**src/rtl/ser_pkg.sv**
```systemverilog
// Shared definitions for the serial word deframer: FSM state encoding and
// the meaning of the dir input.
package ser_pkg;

  typedef enum logic {
    ST_IDLE = 1'b0,
    ST_DATA = 1'b1
  } state_t;

  localparam logic LSB_FIRST = 1'b1;

endpackage

```
**src/rtl/ser_bit_counter.sv**
```systemverilog
// Data-bit counter for the deframer; tc flags the position of the last
// data bit of a frame.
module ser_bit_counter #(
  parameter int WIDTH = 4,
  parameter int CNT_W = 3
) (
  input  logic clk,
  input  logic reset_n,
  input  logic clr,
  input  logic en,
  output logic tc
);

  logic [CNT_W-1:0] count;

  always_ff @(posedge clk or negedge reset_n) begin
    if (!reset_n) begin
      count <= '0;
    end else if (clr) begin
      count <= '0;
    end else if (en) begin
      count <= count + 1'b1;
    end
  end

  assign tc = (count == CNT_W'(WIDTH - 1));

endmodule

```
**src/rtl/ser_word_deframer.sv**
```systemverilog
// Serial word deframer: start-bit detect, WIDTH-bit collection in either
// bit order, and a one-entry valid/ready output buffer with sticky overrun.
//
//   state   | meaning
//   IDLE    | waiting for a start bit (1) on a bit_en edge
//   DATA    | shifting in data bits; leaves after the last bit is sampled
module ser_word_deframer
  import ser_pkg::*;
#(
  parameter int WIDTH = 4,
  parameter int CNT_W = 3
) (
  input  logic             clk,
  input  logic             reset_n,
  input  logic             ser_in,
  input  logic             bit_en,
  input  logic             dir,
  output logic [WIDTH-1:0] out_data,
  output logic             out_valid,
  input  logic             out_ready,
  output logic             out_lsbf,
  output logic             busy,
  output logic             overrun,
  input  logic             clr_ovr
);

  state_t           state_q, state_d;
  logic             start;
  logic             word_done;
  logic             tc;
  logic             dir_q;
  logic [WIDTH-1:0] sh_q;
  logic [WIDTH-1:0] sh_next;
  logic             buf_free;

  ser_bit_counter #(
    .WIDTH (WIDTH),
    .CNT_W (CNT_W)
  ) u_bit_counter (
    .clk     (clk),
    .reset_n (reset_n),
    .clr     (start),
    .en      (state_q == ST_DATA && bit_en),
    .tc      (tc)
  );

  always_comb begin
    state_d   = state_q;
    start     = 1'b0;
    word_done = 1'b0;
    case (state_q)
      ST_IDLE: begin
        if (bit_en && ser_in) begin
          start   = 1'b1;
          state_d = ST_DATA;
        end
      end
      ST_DATA: begin
        if (bit_en && tc) begin
          word_done = 1'b1;
          state_d   = ST_IDLE;
        end
      end
      default: state_d = ST_IDLE;
    endcase
  end

  // The completed word includes the bit sampled on this very edge.
  always_comb begin
    sh_next = sh_q;
    if (dir_q == LSB_FIRST) begin
      sh_next = {ser_in, sh_q[WIDTH-1:1]};
    end else begin
      sh_next = {sh_q[WIDTH-2:0], ser_in};
    end
  end

  assign buf_free = !out_valid || out_ready;

  always_ff @(posedge clk or negedge reset_n) begin
    if (!reset_n) begin
      state_q <= ST_IDLE;
      dir_q   <= 1'b0;
      sh_q    <= '0;
    end else begin
      state_q <= state_d;
      if (start) begin
        dir_q <= dir;
        sh_q  <= '0;
      end else if (state_q == ST_DATA && bit_en) begin
        sh_q <= sh_next;
      end
    end
  end

  always_ff @(posedge clk or negedge reset_n) begin
    if (!reset_n) begin
      out_data  <= '0;
      out_valid <= 1'b0;
      out_lsbf  <= 1'b0;
      overrun   <= 1'b0;
    end else begin
      if (word_done && buf_free) begin
        out_data  <= sh_next;
        out_lsbf  <= dir_q;
        out_valid <= 1'b1;
      end else if (out_valid && out_ready) begin
        out_valid <= 1'b0;
      end
      // A drop in the same cycle as clr_ovr leaves overrun set.
      if (word_done && !buf_free) begin
        overrun <= 1'b1;
      end else if (clr_ovr) begin
        overrun <= 1'b0;
      end
    end
  end

  assign busy = (state_q == ST_DATA);

endmodule

```
**config.mk**
```make
export PLATFORM = asap7
export DESIGN_NAME = ser_word_deframer
export DESIGN_NICKNAME = d
export VERILOG_FILES = /design/src/rtl/ser_pkg.sv /design/src/rtl/ser_bit_counter.sv /design/src/rtl/ser_word_deframer.sv
export SDC_FILE = /design/constraint.sdc
export NUM_CORES = 1
export LEC_CHECK = 0
export BUFFER_PORTS_ARGS = -buffer_cell BUFx2_ASAP7_75t_R
export CORE_AREA = 1 1 5.6 5.8
export CORNER = WC
export CTS_BUF_LIST = BUFx8_ASAP7_75t_R BUFx16f_ASAP7_75t_R
export DETAILED_ROUTE_END_ITERATION = 8
export DIE_AREA = 0 0 6.6 6.8
export MAX_ROUTING_LAYER = M5
export PLACE_DENSITY = 0.93
export SKIP_CTS_REPAIR_TIMING = 1
export SLEW_MARGIN = 20
export SYNTH_ARGS = -nofsm -noshare
export SYNTH_HDL_FRONTEND = slang
export SYNTH_HIERARCHICAL = 1
export SYNTH_MINIMUM_KEEP_SIZE = 0
export SYNTH_SLANG_ARGS = --single-unit
```
**constraint.sdc**
```tcl
# times in ps, capacitances in fF
create_clock -name clk -period 820 [get_ports clk]
set_input_delay 123 -clock clk [delete_from_list [all_inputs] [get_ports clk]]
set_output_delay 123 -clock clk [all_outputs]
set_load 0.5 [all_outputs]
```
**Word level (Yosys, flattened, before mapping)**

Index checks and enable logic that the tools add are counted.

- $add $sub $neg: 1
- Equality and inequality tests: 1
- Multiplexer cells: 15
- Reductions and logical operators: 12
- Bitwise logic cells: 1

Operator list:

| cell | number |
|---|---|
| $mux 4 | 3 |
| $mux 1 | 9 |
| $logic_and 1x1->1 | 6 |
| $mux 3 | 2 |
| $reduce_bool 2->1 | 3 |
| $add 3x1->3 const B | 1 |
| $eq 3x2->1 const B | 1 |
| $logic_not 1->1 | 2 |
| $pmux 1 s2 | 1 |
| $logic_or 1x1->1 | 1 |
| $not 1->1 | 1 |

- Output and inout bits: 8
- Register bits: 16
- Input port bits: 7
- Word-level logic and storage cells: 38

**Logic depth before layout (Yosys ltp)**

- Depth in word-level cells: 6
- Mapped depth: 6

**Modules after synthesis**

The synthesis kept the hierarchy.

Modules (own cells, without submodules):

| module | instances | cells an instance | area an instance (um^2) | sequential area each (um^2) |
|---|---|---|---|---|
| ser_word_deframer | 1 | 64 | 9.477 | 4.928 |
| ser_bit_counter | 1 | 16 | 2.347 | 1.137 |

**Worst setup path after synthesis**

No wires, ideal clock.

- Path type: register -> register
- Start: register u_bit_counter.count[0]
- End: register out_data[0]
- Setup time: 34.1 ps
- Path buffers: 1
- Slack: 483.2 ps
- Cell stages (with the launch flop): 6
- Period minus slack after synthesis: 336.8 ps
- Data arrival time: 302.7 ps
- Cell sequence: DFFASRHQNx1 -> NOR2x2 -> AND2x2 -> AND4x1 -> BUFx3 -> OA21x2

- Cells in the longest elaborated chain, start to end: 5

RTL lines:

| item | line | source |
|---|---|---|
| start, declared | ser_bit_counter.sv:14 | `logic [CNT_W-1:0] count;` |
| start signal, assigned | ser_bit_counter.sv:22 | `count <= count + 1'b1;` |
| $eq 3x2->1 | ser_bit_counter.sv:26 | `assign tc = (count == CNT_W'(WIDTH - 1));` |
| named net tc | ser_word_deframer.sv:30 | `logic tc;` |
| $logic_and 1x1->1 | ser_word_deframer.sv:59 | `if (bit_en && tc) begin` |
| $mux 1 | ser_word_deframer.sv:59 |  |
| $mux 1 | ser_word_deframer.sv:51 | `case (state_q)` |
| $logic_and 1x1->1 | ser_word_deframer.sv:103 | `if (word_done && buf_free) begin` |
| end signal, assigned | ser_word_deframer.sv:104 | `out_data <= sh_next;` |
| end, declared | ser_word_deframer.sv:18 | `output logic [WIDTH-1:0] out_data,` |

The timed path passes the listed nets, and every way through them passes these cells.
A chain may end at the register's enable or synchronous reset.

**Worst setup path in the final report**

- Start: register u_bit_counter.count[0]
- End: register out_data[3]

The elaborated chain is that of the path after synthesis.

==> flow_summary.ini <==
[setup_path]
cp_max_fo = 10
worst_path_max_delay_cell = DFFASRHQNx1
crit_chain = NOR2x2 > AND2x2 > AND4x1 > OA21x2
critical-path-top-delay-family = simple AND/OR/NAND/NOR gates
critical_path_buf_inv_count = 0
cp_data_arrival_time_ps = 411
cp-end-kind = register
crit_type = register to register
critPathMaxStageDelay_ps = 118
worstPathRequired_ps = 852
critPathLaunchType = register

[finish]
post-route-util = 0.711
area_growth_pct = 25.3
nets = 116
diodes = 0
fill_cells = 94
seqCellArea_um2 = 6.07
multi_input_area_um2 = 4.67
stdcell_area_um2 = 14.8
drive_gt1_frac = 0.343

[sta]
tns_ps = 0
max_freq_mhz = 2630
setup_viol = 0
fin_ws_ps = 440
rsz0062_at_grt = no
period_share = 0.463
worst_pin_slew_ps = 131
skew_ps = 2.63
slew_headroom = 0.592
report.final.hold_viol_count = 0
drv_slew = 0
period_needed_ps = 380

[synth]
synthCells = 80
synth-seq-cells = 16
synth_area_leaders = DFFASRHQNx1, NAND2x1, OA21x2, INVx1, AO21x1
yosys_warnings = 33
yosysTopAreaCellShare = 0.513
syn_area_um2 = 11.8
postSynthAreaPerCell_um2 = 0.148
synth_cell_types = 25
yosysSeqAreaShare = 0.513
netlist.top_cell.by_area = DFFASRHQNx1

[global_routing]
overflow = 0
grt_pass1_wl_um = 314
grt_max_degree = 17
first_global_vias = 772
grt_usage = 0.0728

[clock_tree]
htreeDepth = 1
clkTransAtPathRegs_ps = 20
cts_tree = done
cts-root-buf = BUFx8
clk_latency_ps = 62
cts_buffers = 3
cts_sinks = 16
clk_path_buf_depth = 2

[power_and_ir_drop]
vdd_drop_max_v = 0.00280
powerDensity_nw_per_um2 = 6220
p_leak_uw = 0.126

[min_path]
hold_class = primary input to asynchronous set/reset pin

[routing]
ant_nets = 0
drt-total-wl_um = 175
avgRoutedWirePerCell_um = 1.23
via_per_inst = 5.25
drtPass1Iterations = 2
dr.first_iter.drc_count = 15
drc = 0
vias = 746

[floorplanning]
die_h_um = 6.80
ioPinCount = 15
initial_utilization = 0.568
dieArea_um2 = 44.9
fp-row-count = 17
die_x_um = 6.60
core_um2 = 20.8

[placement]
placed_cell_area_um2 = 14.1
gp_congestion = 0.582
place_hpwl_um = 144
place_ws_ps = 441
portBuffers = 14

[run_status]
status = complete, no violations

[job]
maxCapViolations = 0
==> metal layers <==
metal  global-route usage  wire, um  vias up
M5                 0.0121         2        0
M2                  0.116        71      422
M6                      -         0        0
M1                      -         -      292
M7                      -         0        -
M3                  0.119        87       25
M4                 0.0248        14        7
==> layout make-up <==
| type | instances | area share |
|---|---|---|
| flip-flops and latches | 16 | 0.409 |
| multi-input cells | 45 | 0.315 |
| repair buffers | 14 | 0.0689 |
| well taps | 34 | 0.0669 |
| clock buffers | 4 | 0.0472 |
| tie cells | 16 | 0.0472 |
| inverters | 13 | 0.0453 |
==> Yosys cell counts <==
cell / n
OAI22x1: 3
OAI21x1: 2
OR2x2: 2
AND2x2: 4
NAND2x1: 9
INVx4: 1
OA21x2: 6
BUFx3: 3
AOI22x1: 1
NOR2x1: 3
AO32x1: 1
NOR2x2: 1
AND4x1: 2
INVx5: 1
DFFASRHQNx1: 16
BUFx2: 1
AND3x2: 1
INVx1: 11
XNOR2x2: 1
NAND3x1: 1
AO21x1: 5
NAND2x2: 1
AO21x2: 1
AND3x1: 1
TIEHIx1: 2
==> logic make-up (layout without fill, tap and decap cells) <==
kind of cell | after synthesis | count (layout) | share of synthesized area
AOI/OAI and AO/OA | 19 | 19 | 0.176
other | 2 | 16 | 0.00740
xor gates and xnor gates | 1 | 1 | 0.0136
and+or+nand+nor | 25 | 25 | 0.205
buffers and inverters | 17 | 31 | 0.0851
DFF | 16 | 16 | 0.513
==> where the power goes <==
group          internal (uW)  switching (uW)
Clock                   12.9            5.68
Combinational           19.9            16.4
Sequential              29.8            7.30
==> flip-flops by register name (all words and copies together) (netlist names) <==
name,flops
out_data,4
overrun,1
sh_q,4
out_lsbf,1
dir_q,1
out_valid,1
u_bit_counter/count,3
busy,1
==> path summary, 6_finish.rpt <==
| kind | endpoint | depth (start not counted) | slack, ps | start |
|---|---|---|---|---|
| max | out_data[3] | 4 | 440 | u_bit_counter/count[0] |
| min | busy | 1 | 71 | reset_n |
| max reg2reg | out_data[3] | 4 | 440 | u_bit_counter/count[0] |
| min reg2reg | sh_q[3] | 1 | 84 | sh_q[3] |
| max in group asynchronous | u_bit_counter/count[2] | 1 | 723 | reset_n |
| min in group clk | sh_q[3] | 1 | 84 | sh_q[3] |
==> placed cells by master (no fill, tap or decap), drive strengths merged, types with 2 or more instances in the layout <==
master,count
OAI22,3
OR2,2
OA21,6
INV,13
OAI21,2
AND4,2
NOR2,4
BUF,18
AO21,6
AND2,4
TIEHI,16
AND3,2
DFFASRHQN,16
NAND2,10
==> worst register-to-register path, stage by stage, from the launching register on <==
cell	delay, ps
DFFASRHQNx1	118
NOR2x2	30
AND2x2	44
AND4x1	101
OA21x2	56
==> stage by stage <==
stage	instances	total power (uW)	hold WS, ps
finish	142	92.1	71.0
global route	142	95.4	74.6
CTS	142	92.5	72.9
detailed placement	138	74.0	83.7
global placement	138	73.1	81.6
floorplan	94	67.1	78.9
(Power assumes the default switching activity.)
